===== src/rtl/gpio_mailbox_pkg.sv =====
// Shared types and GPIO bit positions for the GPIO mailbox.
// Holds no logic, so it has no latency. It has no backpressure role either.
package gpio_mailbox_pkg;

  typedef enum logic {
    P_IDLE,
    P_PRESENT
  } pres_state_t;

  // cpu_io1 (status word seen by the CPU)
  localparam int IO1_RX_TOG     = 0;
  localparam int IO1_TX_ACK     = 1;
  localparam int IO1_IN_NE      = 2;
  localparam int IO1_OUT_FULL   = 3;
  localparam int IO1_INCNT_LSB  = 8;
  localparam int IO1_OUTCNT_LSB = 16;

  // cpu_io3 (control word written by the CPU)
  localparam int IO3_TX_TOG  = 0;
  localparam int IO3_RX_ACK  = 1;
  localparam int IO3_LINK_EN = 31;

  localparam int DATA_W = 32;
  localparam int CNT_W  = 8;

  function automatic logic toggle_pending(input logic link_en, input logic tog, input logic seen);
    return link_en && (tog != seen);
  endfunction

endpackage


===== src/rtl/mailbox_fifo.sv =====
// Synchronous 32-bit FIFO with occupancy count. Head is valid in the cycle after a push into an empty FIFO.
// A push while full and a pop while empty are dropped. head reads 0 while empty.
module mailbox_fifo
  import gpio_mailbox_pkg::*;
#(
  parameter int DEPTH = 4,
  localparam int AW = $clog2(DEPTH)
) (
  input  logic              clk,
  input  logic              rst_n,
  input  logic              push,
  input  logic [DATA_W-1:0] push_data,
  input  logic              pop,
  output logic              full,
  output logic              empty,
  output logic [AW:0]       count,
  output logic [DATA_W-1:0] head
);

  logic [DATA_W-1:0] mem_q [DEPTH];
  logic [AW-1:0]     wr_ptr_q, wr_ptr_d;
  logic [AW-1:0]     rd_ptr_q, rd_ptr_d;
  logic [AW:0]       count_q, count_d;
  logic              do_push, do_pop;

  assign full  = (count_q == (AW+1)'(DEPTH));
  assign empty = (count_q == '0);
  assign count = count_q;
  assign head  = empty ? '0 : mem_q[rd_ptr_q];

  always_comb begin
    do_push  = push && !full;
    do_pop   = pop && !empty;
    wr_ptr_d = wr_ptr_q;
    rd_ptr_d = rd_ptr_q;
    count_d  = count_q;
    if (do_push) begin
      wr_ptr_d = wr_ptr_q + AW'(1);
    end
    if (do_pop) begin
      rd_ptr_d = rd_ptr_q + AW'(1);
    end
    // Simultaneous push and pop leave occupancy unchanged.
    if (do_push && !do_pop) begin
      count_d = count_q + (AW+1)'(1);
    end else if (do_pop && !do_push) begin
      count_d = count_q - (AW+1)'(1);
    end
  end

  always_ff @(posedge clk or negedge rst_n) begin
    if (!rst_n) begin
      wr_ptr_q <= '0;
      rd_ptr_q <= '0;
      count_q  <= '0;
    end else begin
      wr_ptr_q <= wr_ptr_d;
      rd_ptr_q <= rd_ptr_d;
      count_q  <= count_d;
    end
  end

  // Storage needs no reset: the pointers and count decide what is valid.
  always_ff @(posedge clk) begin
    if (do_push) begin
      mem_q[wr_ptr_q] <= push_data;
    end
  end

endmodule


===== src/rtl/gpio_mailbox.sv =====
// Toggle-handshake mailbox between a host valid/ready stream and CPU GPIO words (count fields under GPIO_MAILBOX_COUNT_EN).
// Latency: a word is presented one edge after it is pushed, and pushed out one edge after a CPU tx toggle.
// Backpressure: h_in_ready drops when inbound is full. A tx toggle stays pending while outbound is full.
module gpio_mailbox
  import gpio_mailbox_pkg::*;
#(
  parameter int DEPTH = 4,
  localparam int AW = $clog2(DEPTH)
) (
  input  logic              clk,
  input  logic              rst_n,
  input  logic [DATA_W-1:0] h_in_data,
  input  logic              h_in_valid,
  output logic              h_in_ready,
  output logic [DATA_W-1:0] h_out_data,
  output logic              h_out_valid,
  input  logic              h_out_ready,
  output logic [DATA_W-1:0] cpu_io0,
  output logic [DATA_W-1:0] cpu_io1,
  input  logic [DATA_W-1:0] cpu_io2,
  input  logic [DATA_W-1:0] cpu_io3
);

  pres_state_t       state_q, state_d;
  logic [DATA_W-1:0] io0_q, io0_d;
  logic              rx_tog_q, rx_tog_d;
  logic              ack_seen_q, ack_seen_d;
  logic              tx_seen_q, tx_seen_d;

  logic              in_full, in_empty, in_pop, in_push;
  logic [AW:0]       in_count;
  logic [DATA_W-1:0] in_head;
  logic              out_full, out_empty, out_pop, out_push;
  logic [AW:0]       out_count;
  logic              link_en;
  logic              unused_io3;

  assign link_en    = cpu_io3[IO3_LINK_EN];
  assign unused_io3 = ^cpu_io3[30:2];

  assign h_in_ready  = !in_full;
  assign in_push     = h_in_valid && h_in_ready;
  assign h_out_valid = !out_empty;
  assign out_pop     = h_out_valid && h_out_ready;

  mailbox_fifo #(.DEPTH(DEPTH)) u_in_fifo (
    .clk       (clk),
    .rst_n     (rst_n),
    .push      (in_push),
    .push_data (h_in_data),
    .pop       (in_pop),
    .full      (in_full),
    .empty     (in_empty),
    .count     (in_count),
    .head      (in_head)
  );

  mailbox_fifo #(.DEPTH(DEPTH)) u_out_fifo (
    .clk       (clk),
    .rst_n     (rst_n),
    .push      (out_push),
    .push_data (cpu_io2),
    .pop       (out_pop),
    .full      (out_full),
    .empty     (out_empty),
    .count     (out_count),
    .head      (h_out_data)
  );

  // Presenter: one word at a time, released by an rx_ack toggle from the CPU.
  always_comb begin
    state_d    = state_q;
    io0_d      = io0_q;
    rx_tog_d   = rx_tog_q;
    ack_seen_d = ack_seen_q;
    in_pop     = 1'b0;
    case (state_q)
      P_IDLE: begin
        if (!in_empty) begin
          in_pop   = 1'b1;
          io0_d    = in_head;
          rx_tog_d = !rx_tog_q;
          state_d  = P_PRESENT;
        end
      end
      P_PRESENT: begin
        if (toggle_pending(link_en, cpu_io3[IO3_RX_ACK], ack_seen_q)) begin
          ack_seen_d = cpu_io3[IO3_RX_ACK];
          state_d    = P_IDLE;
        end
      end
      default: state_d = P_IDLE;
    endcase
  end

  // Outbound capture: a tx toggle is taken only when there is room, otherwise it stays pending.
  always_comb begin
    out_push  = 1'b0;
    tx_seen_d = tx_seen_q;
    if (toggle_pending(link_en, cpu_io3[IO3_TX_TOG], tx_seen_q) && !out_full) begin
      out_push  = 1'b1;
      tx_seen_d = cpu_io3[IO3_TX_TOG];
    end
  end

  always_ff @(posedge clk or negedge rst_n) begin
    if (!rst_n) begin
      state_q    <= P_IDLE;
      io0_q      <= '0;
      rx_tog_q   <= 1'b0;
      ack_seen_q <= 1'b0;
      tx_seen_q  <= 1'b0;
    end else begin
      state_q    <= state_d;
      io0_q      <= io0_d;
      rx_tog_q   <= rx_tog_d;
      ack_seen_q <= ack_seen_d;
      tx_seen_q  <= tx_seen_d;
    end
  end

`ifdef GPIO_MAILBOX_COUNT_EN
  logic [CNT_W-1:0] in_cnt_q, in_cnt_d;
  logic [CNT_W-1:0] out_cnt_q, out_cnt_d;

  always_comb begin
    in_cnt_d  = CNT_W'(in_count);
    out_cnt_d = CNT_W'(out_count);
  end

  always_ff @(posedge clk or negedge rst_n) begin
    if (!rst_n) begin
      in_cnt_q  <= '0;
      out_cnt_q <= '0;
    end else begin
      in_cnt_q  <= in_cnt_d;
      out_cnt_q <= out_cnt_d;
    end
  end
`else
  logic unused_cnt;
  assign unused_cnt = ^{in_count, out_count};
`endif

  always_comb begin
    cpu_io1               = '0;
    cpu_io1[IO1_RX_TOG]   = rx_tog_q;
    cpu_io1[IO1_TX_ACK]   = tx_seen_q;
    cpu_io1[IO1_IN_NE]    = !in_empty;
    cpu_io1[IO1_OUT_FULL] = out_full;
`ifdef GPIO_MAILBOX_COUNT_EN
    cpu_io1[IO1_INCNT_LSB +: CNT_W]  = in_cnt_q;
    cpu_io1[IO1_OUTCNT_LSB +: CNT_W] = out_cnt_q;
`endif
  end

  assign cpu_io0 = io0_q;

endmodule


===== config.mk =====
export PLATFORM = asap7
export DESIGN_NAME = gpio_mailbox
export DESIGN_NICKNAME = d
export VERILOG_FILES = /design/src/rtl/gpio_mailbox_pkg.sv /design/src/rtl/mailbox_fifo.sv /design/src/rtl/gpio_mailbox.sv
export SDC_FILE = /design/constraint.sdc
export NUM_CORES = 1
export LEC_CHECK = 0
export ABC_AREA = 1
export BUFFER_PORTS_ARGS = -buffer_cell BUFx4_ASAP7_75t_R
export CORE_ASPECT_RATIO = 2
export CORE_UTILIZATION = 63
export CORNER = BC
export DETAILED_ROUTE_END_ITERATION = 6
export PLACE_DENSITY = 0.87
export SLEW_MARGIN = 20
export SYNTH_ARGS = -nofsm -noshare
export SYNTH_HDL_FRONTEND = slang
export SYNTH_SLANG_ARGS = --single-unit

===== constraint.sdc =====
# times in ps, capacitances in fF
create_clock -name clk -period 500 [get_ports clk]
set_clock_uncertainty 20 [all_clocks]
set_input_delay 25 -clock clk [delete_from_list [all_inputs] [get_ports clk]]
set_output_delay 25 -clock clk [all_outputs]
set_load 1 [all_outputs]

==> key figures, run 1 <==
Logic synthesis
  – Most common cell in the synthesized netlist: AO21x1
  – Cell Area, Synth: between 200 and 250 µm²
  – Simple-Gate Fraction of Synth Area: between 10% and 20%
  – Synth Warn #: 1
  – Syn Inst Count: 1644
  – Synth unique cells: 28
  – XOR/XNOR Fraction of Synth Area: 1.13%
  – #FFs+latches synth: approximately 300
  – Asr flop ratio synth: 16.3%
  – Syn_area_per_cell: 0.130 µm²
  – Post-synth top cells: 426 x AO21x1, 256 x DFFHQNx1, 217 x OAI21x1, 163 x NAND2x1, 134 x INVx1
  – Largest family of logic cells by synthesized area: compound AO/OA/AOI/OAI gates
  – Largest area contributor in the netlist: DFFHQNx1
  – Compound-cell area share of the yosys netlist: 32.2%
  – Register area share after synthesis: 43.8%
  – Post-synthesis adder-cell area fraction: 0%
  – Ys flop type: DFFHQNx1
  – Top cell type's share of synthesized area: 34.9%
  – Synth area leaders: DFFHQNx1 35%, AO21x1 17%, OAI21x1 12%

GRT
  – Global Route Usage Sum: 13.5%
  – Remaining Overflow, GRT: 0
  – First-pass GRT wire length: 7.67 mm
  – Vias in the first global route: approximately 16000
  – Largest net degree at the start of global routing: 83
  – Global routing's busiest layer: M3
  – M2 Usage GRT: 30.1%
  – M4 Usage GRT: ~2.3%
  – GRT M3 Usage: 30.3%

STA
  – Unrepaired setup endpoints after global routing: no
  – Setup TNS: 0 ps
  – Relative slew slack: between 20% and 30%
  – Endpoints failing hold: 1
  – Period minus WS final: approximately 380 ps
  – Min Hold Slack: -0.188 ps
  – Setup-failing EPs final: 0
  – Period utilization: 75.4%
  – F_max: 2650 MHz
  – Max-slew violation count: 0
  – Worst-margin pin slew: 245 ps

Drt
  – DRC Markers: 0
  – Vias per std cell: approximately 7.1
  – Routed Antenna Nets: 0
  – Pre-antenna DRT Iters: 4
  – WL per Instance: 2.05 µm
  – Initial DRC Count: 394
  – Vias post-DR: 16300
  – Post-Route WL: 4.73 mm

Setup path
  – Worst stage delay on the critical path: between 60 and 70 ps
  – Worst setup path category: flip-flop to flip-flop
  – Crit path arrival time: 417 ps
  – Cell mode on critical path: NAND2x2
  – CP Launch Type: flip-flop
  – Ordered cell list for the critical path: NAND2x2 > OR2x2 > NAND2x2 > INVx2 > NAND2x1 > BUFx3 > OAI21x1 > BUFx2
  – Slowest CP cell: NAND2x1
  – Critical path required time: 540 ps
  – Crit end category: flip-flop
  – CP max FO: 28

Clock tree
  – Worst-path clk slew: 17 ps
  – CTS max path bufs: 3
  – Clock buffer count from CTS: 15
  – Later-pin clock latency in the skew report: 66 ps
  – H-tree Lvls: 1
  – CTS tree: built
  – CTS resizes: 0
  – Clk root buf: BUFx8
  – Num Clock Sinks: 306

Worst hold path
  – Hold crit path type: input port to async pin

Power
  – Total power draw: 5700 µW
  – Cell Pwr Density: 22100 mW/mm²
  – Leakage: 0.139 µW
  – Peak supply drop: approximately 6300 µV

Final layout
  – Fin nets: 2200
  – Number of fillers in the final layout: approximately 1400
  – Ant. Diodes: 0
  – Share of cells above drive strength 1: between 30% and 40%
  – Area grow syn2layout: 20.9%

Die
  – Die Wd: 15.0 µm
  – Core Region: 336 µm²
  – Die area: about 420 µm²
  – Core Rows: 96
  – Die Ht: 28.0 µm
  – I/O pin cnt: 198
  – Initial core utilization: 63.6%

Placed design
  – GPL Wtd Cong: 0.564
  – Detailed placement HPWL: between 2 and 3 mm
  – Port Buffers: 140

Status
  – Failing checks: negative hold slack
  – Status: finished, violations left

Job
  – Max-cap violation count: 0
==> worst paths after layout <==
kind,depth (start not counted),to,from,slack (ps)
worst min register to register,1,u_in_fifo.mem_q[2][6],u_in_fifo.mem_q[2][6],15
max in group asynchronous,3,u_out_fifo.wr_ptr_q[0],rst_n,418
worst min-delay path,3,cpu_io0[20],rst_n,-0.2
worst max register to register,8,u_out_fifo.mem_q[2][1],u_out_fifo.count[1],123
worst max-delay path,8,u_out_fifo.mem_q[2][1],u_out_fifo.count[1],123
min in group clk,6,ack_seen_q,cpu_io3[31],2
==> worst max-delay path: cells and delay by family, from the launching register on <==
| kind | cells | cell delay [ps] |
|---|---|---|
| AND/OR/NAND/NOR | 4 | 146 |
| buffers and inverters | 3 | 110 |
| flip-flops | 1 | 54 |
| AO/OA/AOI/OAI | 1 | 12 |
==> routing by layer <==
layer	share of wire, %	up-vias	routed length, µm
M6	0	0	0
M3	53	1156	2520
M4	12	102	552
M2	33	8773	1540
M1	-	6299	-
M7	0	-	0
M5	2.4	0	114
==> area by class of cell <==
class	instances	area (µm²)	share of cell area, %
multi-input cells	1031	101	39.0
flip-flops and latches	306	93.6	36.2
repair buffers	531	43.2	16.7
inverters	137	6.05	2.34
well taps	192	5.60	2.17
clock buffers	18	4.84	1.87
tie cells	78	3.41	1.32
clock inverters	8	0.962	0.372
==> where the power goes <==
group          leakage [µW]  internal [µW]  total, µW  switching, µW
Clock               0.00535            282        608            326
Sequential           0.0455           1780       2100            319
Combinational        0.0885           1500       2990           1490
Total                 0.139           3560       5700           2140
==> layout by cell type, fill, tap and decap left out <==
master,synthesis,final
AO21x1,426,426
BUFx2,132,373
DFFHQNx1,256,256
OAI21x1,217,217
NAND2x1,163,162
BUFx4,0,140
INVx1,134,133
OR4x1,65,65
DFFASRHQNx1,50,50
TIEHIx1,1,50
AND2x2,47,47
AOI21x1,44,44
NOR2x1,30,30
TIELOx1,1,28
BUFx3,24,16
XOR2x2,15,15
BUFx16f,0,12
NAND2x2,6,7
OA21x2,6,6
INVx3,0,5
INVx2,3,4
NOR2x2,3,3
BUFx8,0,3
OR2x2,2,2
AND3x2,1,2
BUFx4f,7,2
BUFx6f,5,2
OA22x2,1,1
AND3x1,2,1
NAND3x1,1,1
AOI22x1,1,1
OAI22x1,1,1
INVx8,0,1
CKINVDCx6p67,0,1
BUFx12,0,1
INVx5,0,1
==> stage by stage <==
stage	cell area, µm²	cells	setup slack [ps]	hold slack [ps]	utilization [%]
floorplan	217	1720	285	-11.9	-
global placement	225	1902	159	14.1	67.1
detailed placement	225	1902	153	14.5	67.1
CTS	258	2301	141	0.344	76.9
global route	258	2301	115	1.82	76.9
finish	258	2301	123	-0.188	76.9
==> kinds of logic after synthesis <==
logic type | Yosys count
flops | 306
compound gates | 696
buf+inv | 305
simple gates | 320
xor+xnor | 15
other cells | 2
==> registers in the layout (all words and copies together), names as in the netlist <==
signal / cells
u_out_fifo.count: 3
u_out_fifo.rd_ptr_q: 2
u_in_fifo.wr_ptr_q: 2
state_q: 1
u_in_fifo.mem_q: 128
u_out_fifo.mem_q: 128
tx_seen_q: 1
cpu_io0: 32
u_out_fifo.wr_ptr_q: 2
u_in_fifo.rd_ptr_q: 2
ack_seen_q: 1
rx_tog_q: 1
u_in_fifo.count: 3
==> what timing repair did <==
item,CTS,global route
hold buffers,373,0
hold endpoints to repair,319,0
setup buffers,0,0
No activity file was read; power rests on OpenSTA's default activity.
==> run 2, diff against run 1 <==
- CORE_UTILIZATION: 63 -> 53
- PLACE_DENSITY: 0.87 -> 0.78
- clock period: 500 -> 320 ps (I/O delays scaled with it)
==> run 2 against run 1 <==
  * The run now ends clean
  * Clock power increased by 51%
  * Hold slack better by 1.2 ps
  * Utilization decreased by 10 points
  * Global-route usage shrank 1.9 points
  * Non-clock buffer count increased by 83
  * Final cell count up 4.3%
  * Count of clock-buffer cells in the layout is 3 higher
  * Wire length rose by 2.2%
  * Setup slack lost 110 ps
  * Largest power group unchanged
==> key figures, run 2 (synthesis results as in run 1) <==
Final layout
  – Most frequent cells in the layout: 432 x BUFx2, 426 x AO21x1, 256 x DFFHQNx1
  – Final Core Density: 66.8%
  – Share of cells above drive strength 1: 33.1%
  – Area grow syn2layout: 24.2%
  – Commonest non-fill, non-tap cell in the layout: BUFx2
  – Fin nets: ~2300
  – Ant. Diodes: 0

STA
  – Setup TNS: 0 ps
  – Endpoints failing hold: 0
  – Setup-failing EPs final: 0
  – Period utilization: 96.5%
  – Unrepaired setup endpoints after global routing: no
  – F_max: 3240 MHz
  – Worst-margin pin slew: 213 ps
  – Relative slew slack: 33.6%
  – Worst setup margin: approximately 11 ps
  – Period minus WS final: around 310 ps
  – Max-slew violation count: 0
  – Min Hold Slack: ~1 ps

Clock tree
  – Worst-path clk slew: 19 ps
  – Clk root buf: BUFx8
  – Clock buffer count from CTS: 15
  – CTS tree: built
  – Num Clock Sinks: 306
  – Later-pin clock latency in the skew report: 64 ps
  – CTS max path bufs: 3
  – H-tree Lvls: 1

Worst hold path
  – Hold crit path type: input port to flip-flop

Drt
  – WL M3: around 2.7 mm
  – Pre-antenna DRT Iters: 4
  – WL per Instance: 2.01 µm
  – DRC Markers: 0
  – Wire length on M2: 1.56 mm
  – Routed Antenna Nets: 0
  – Vias per std cell: 6.85
  – Initial DRC Count: 290
  – Vias post-DR: 16400
  – Post-Route WL: ~4.8 mm
  – M4 wire length: between 400 and 500 µm

Power
  – Combinational Power Share: 53.5%
  – Internal cell power: between 5000 and 6000 µW
  – Clock Power Share: 10.3%
  – Sw Ratio: a little under two fifths
  – Cell Pwr Density: 33600 mW/mm²
  – P_sw: 3330 µW
  – Sequential Power Share: 36.3%
  – Leakage: 0.145 µW
  – Peak supply drop: 11900 µV

Setup path
  – R2R setup slack: 29 ps
  – Worst setup path category: flip-flop to primary output
  – Reg2reg start: u_out_fifo.count[1]
  – Ordered cell list for the critical path: NAND2x2 > NOR2x1 > BUFx3 > AOI21x1 > BUFx4
  – Crit path arrival time: 273 ps
  – Crit path from: u_out_fifo.count[1]
  – Worst stage delay on the critical path: 55 ps
  – Worst R2R Path Depth: 8
  – Crit path to: h_out_data[26]
  – CP max FO: 33
  – RR Endpoint: u_out_fifo.mem_q[0][7]
  – Slowest CP cell: DFFASRHQNx1
  – Crit end category: primary output
  – Critical path required time: between 200 and 300 ps
  – CP Launch Type: flip-flop

Die
  – Initial core utilization: 53.8%
  – Core Rows: 104
  – Die Ht: between 30 and 40 µm
  – I/O pin cnt: 198
  – Die Wd: between 15 and 20 µm
  – Die area: 492 µm²
  – Core Region: 397 µm²

Status
  – Status: complete, no violations

GRT
  – First-pass GRT wire length: 7.65 mm
  – Largest net degree at the start of global routing: 83
  – Global Route Usage Sum: between 10% and 20%
  – Remaining Overflow, GRT: 0
  – Vias in the first global route: 15900

Placed design
  – Detailed placement HPWL: 2.86 mm
  – Post-Place Worst Slack: 46.4 ps
  – GPL Wtd Cong: about 0.56
  – Port Buffers: 140

Job
  – Max-cap violation count: 0
run 2: how the worst min path moves through the flow:
| stage | to | cells after the start | from | slack (ps) |
|---|---|---|---|---|
| 6_report | u_in_fifo.mem_q[3][30] | 7 | h_in_data[30] | 1 |
| 3_3_place_gp | cpu_io0[21] | 1 | rst_n | 9 |
| 3_5_place_dp | cpu_io0[25] | 1 | rst_n | 9 |
| 5_1_grt | u_out_fifo.mem_q[0][8] | 7 | cpu_io2[8] | 0.3 |
| 4_1_cts | u_out_fifo.mem_q[2][12] | 3 | cpu_io2[12] | -45 |
| 2_1_floorplan | ack_seen_q | 0 | rst_n | -21 |
run 2: final cells by class:
cell class / instances / area, µm²
Clock buffer: 21 / 4.90
Clock inverter: 4 / 0.554
Fill cell: 1794 / 132
Inverter: 137 / 6.04
Multi-Input combinational cell: 1031 / 101
Sequential cell: 306 / 93.6
Tap cell: 208 / 6.07
Tie cell: 78 / 3.41
Timing Repair Buffer: 614 / 50.1
run 2: critical path: cells and delay by family (launching register included):
family | cells | cell delay, ps
AND/OR/NAND/NOR | 2 | 31
AO/OA/AOI/OAI | 1 | 28
buffers and inverters | 2 | 63
flip-flops | 1 | 55
run 2: repair_timing:
action | CTS | global route
setup buffers | 0 | 0
gates resized for setup | 0 | 0
hold endpoints to repair | 320 | 29
hold buffers | 395 | 33
run 2: through the flow:
stage | power (µW) | cell area, µm² | instances
2_1_floorplan | 6910 | 217 | 1720
6_report | 8910 | 265 | 2399
4_1_cts | 8850 | 263 | 2366
3_3_place_gp | 7610 | 229 | 1946
3_5_place_dp | 7680 | 229 | 1946
5_1_grt | 9180 | 265 | 2399
run 2: power groups by stage:
stage	clock (µW)	combinational, µW	sequential, µW
after global routing	956	4950	3270
after detailed placement	0	4400	3290
final	916	4760	3230
after floorplan	0	3690	3220
after CTS	921	4700	3230
after global placement	0	4350	3270
run 2: layer usage:
| metal | global-route usage, % | vias up | share of wire, % |
|---|---|---|---|
| M1 | - | 6464 | - |
| M2 | 24.2 | 8881 | 32 |
| M3 | 27.2 | 1015 | 55 |
| M4 | 1.96 | 76 | 10 |
| M5 | 2.08 | 0 | 2.1 |
| M6 | 0 | 0 | 0 |
| M7 | 0 | - | 0 |
==> run 3, diff against run 2 <==
- CORE_UTILIZATION: 53 -> 54
- CTS_BUF_LIST: not set -> BUFx8_ASAP7_75t_R
- PLACE_DENSITY: 0.78 -> 0.79
- SYNTH_HIERARCHICAL: not set -> 1
- SYNTH_MINIMUM_KEEP_SIZE: not set -> 0
==> run 3 against run 2 <==
  * The run now ends with negative hold slack unresolved
  * Synthesized cell count decreased by 7.6%
  * Die area decreased by 5.2%
  * Area after synthesis decreased by 4.0%
  * Critical path type is now flip-flop to flip-flop
  * Largest power group unchanged
==> key figures, run 3 <==
Drt
  – Post-Route WL: 4.52 mm
  – Vias post-DR: 15300
  – Initial DRC Count: around 260
  – WL per Instance: roughly 2.0 µm
  – DRC Markers: 0
  – Vias per std cell: 6.63
  – Routed Antenna Nets: 0
  – Pre-antenna DRT Iters: 4

STA
  – Period utilization: 97.8%
  – Period minus WS final: 313 ps
  – Worst-margin pin slew: 200 ps
  – F_max: around 3200 MHz
  – Relative slew slack: around 37%
  – Setup-failing EPs final: 0
  – Worst setup margin: 7.02 ps
  – Setup TNS: 0 ps
  – Min Hold Slack: -4.97 ps
  – Unrepaired setup endpoints after global routing: no
  – Max-slew violation count: 0
  – Endpoints failing hold: 8

Logic synthesis
  – Synth area leaders: DFFHQNx1 36%, AO21x1 14%, NAND2x1 12%
  – Synth Warn #: 34
  – Top cell type's share of synthesized area: 36.4%
  – Largest area contributor in the netlist: DFFHQNx1
  – Ys flop type: DFFHQNx1
  – Post-synth top cells: 323 x AO21x1, 284 x NAND2x1, 256 x DFFHQNx1, 192 x OA21x2, 93 x BUFx2
  – Register area share after synthesis: 45.6%
  – Synth unique cells: 26
  – Most common cell in the synthesized netlist: AO21x1
  – Syn_area_per_cell: 0.135 µm²
  – Cell Area, Synth: 205 µm²
  – Asr flop ratio synth: roughly 16%
  – #FFs+latches synth: 306
  – Syn Inst Count: ~1500

Clock tree
  – Clk root buf: BUFx8
  – Clock buffer count from CTS: 31
  – Later-pin clock latency in the skew report: 67 ps
  – CTS max path bufs: 3
  – Num Clock Sinks: slightly above 300
  – H-tree Lvls: 1
  – CTS tree: built
  – Worst-path clk slew: 13 ps

GRT
  – Largest net degree at the start of global routing: 65
  – Vias in the first global route: 14700
  – Remaining Overflow, GRT: 0
  – First-pass GRT wire length: 7.10 mm
  – Global Route Usage Sum: a little under an eighth

Final layout
  – Number of fillers in the final layout: between 1500 and 2000
  – Final Core Density: between 60% and 70%
  – Fin nets: between 2000 and 2500
  – Ant. Diodes: 0
  – Most frequent cells in the layout: 408 x BUFx2, 323 x AO21x1, 284 x NAND2x1
  – Area grow syn2layout: 26.6%
  – Share of cells above drive strength 1: 41.9%
  – Commonest non-fill, non-tap cell in the layout: BUFx2

Setup path
  – WP buf/inv: 4
  – Ordered cell list for the critical path: NAND2x2 > NOR2x1 > INVx1 > NAND2x1 > NOR2x1 > OAI21x1 > BUFx3 > NOR2x2 > BUFx6f > NOR2x1 > AO21x1 > BUFx2
  – Crit end category: flip-flop
  – CP max FO: 26
  – Critical path required time: about 360 ps
  – Crit path arrival time: ~350 ps
  – Cell mode on critical path: NOR2x1
  – CP Launch Type: flip-flop
  – Slowest CP cell: DFFASRHQNx1
  – Worst setup path category: flip-flop to flip-flop
  – Worst stage delay on the critical path: 57 ps
  – Worst path top cell family by delay: simple AND/OR/NAND/NOR gates
  – R2R setup slack: 7 ps

Power
  – Cell Pwr Density: about 35000 mW/mm²
  – Leakage: 0.150 µW
  – Total power draw: 8960 µW
  – Peak supply drop: 10100 µV

Placed design
  – Detailed placement HPWL: 2.63 mm
  – Port Buffers: 140
  – Post-Place Worst Slack: 26.1 ps
  – GPL Wtd Cong: 0.561

Die
  – Initial core utilization: between 50% and 60%
  – Die Ht: 29.6 µm
  – Core Rows: around 100
  – I/O pin cnt: 198
  – Die area: approximately 470 µm²
  – Die Wd: between 15 and 20 µm
  – Core Region: 374 µm²

Worst hold path
  – Hold crit path type: input port to async pin

Job
  – Max-cap violation count: 0

Status
  – Status: finished, violations left
  – Failing checks: negative hold slack
[run 3: cell types whose count changed after synthesis, moves of 42 or more]
cell,delta
AND2x2,-42
OA21x2,+186
INVx1,-74
NOR2x1,+44
NAND2x1,+121
AO21x1,-103
OAI21x1,-209
OR4x1,-65
[run 3: stage by stage]
stage	cell area, µm²	cells
2_1_floorplan	208	1593
3_3_place_gp	222	1848
3_5_place_dp	222	1848
4_1_cts	258	2287
5_1_grt	260	2315
6_report	260	2315
[run 3: worst paths after layout]
kind | startpoint | endpoint | cells after the start
setup reg to reg | u_out_fifo/count[1] | u_out_fifo/mem_q[3][7] | 12
setup / recovery | u_out_fifo/count[1] | u_out_fifo/mem_q[3][7] | 12
max in group asynchronous | rst_n | cpu_io0[18] | 4
hold reg to reg | u_in_fifo/mem_q[3][31] | u_in_fifo/mem_q[3][31] | 2
hold / removal | rst_n | cpu_io0[7] | 4
min in group clk | h_in_data[5] | u_in_fifo/mem_q[2][5] | 6
[run 3: routing by layer]
| metal | share of wire, % | wire (µm) | global-route usage [%] |
|---|---|---|---|
| M7 | 0 | 0 | 0 |
| M6 | 0 | 0 | 0 |
| M5 | 2.7 | 124 | 2.50 |
| M4 | 8.3 | 376 | 1.97 |
| M3 | 56 | 2520 | 27.1 |
| M2 | 33 | 1500 | 23.3 |
[run 3: final cells by class]
cell class | instances | area, µm² | area share (%)
multi-input combinational | 1010 | 96.7 | 37.3
tie | 78 | 3.41 | 1.31
sequential | 306 | 93.6 | 36.1
clock buffer | 37 | 6.47 | 2.49
timing repair buffer | 600 | 49.7 | 19.1
inverter | 63 | 2.86 | 1.10
clock inverter | 19 | 0.933 | 0.359
tap | 202 | 5.89 | 2.27
[run 3: what timing repair did]
item                                    CTS  global route
setup buffers                             0             3
hold buffers                            383            25
endpoints found under the setup margin    0            20
gates resized for setup                   0             2
endpoints found under the hold margin   319            21
[run 3: report_power, final]
group	leakage [µW]	internal, µW	switching, µW
sequential	0.0429	2720	493
combinational	0.101	2560	2160
clock	0.00606	536	501
[run 3: tightest hold or removal path, stage by stage]
cell and delay, ps:
BUFx2 10, BUFx2 11, BUFx4 16, BUFx2 59
[run 3: cell families after synthesis]
group,after synthesis,synth area share (%)
AO/OA/AOI/OAI,592,27.7
XOR/XNOR,14,1.09
AND/OR/NAND/NOR,404,18.4
flip-flops,306,45.6
buffers and inverters,199,7.13
other,4,0.0853
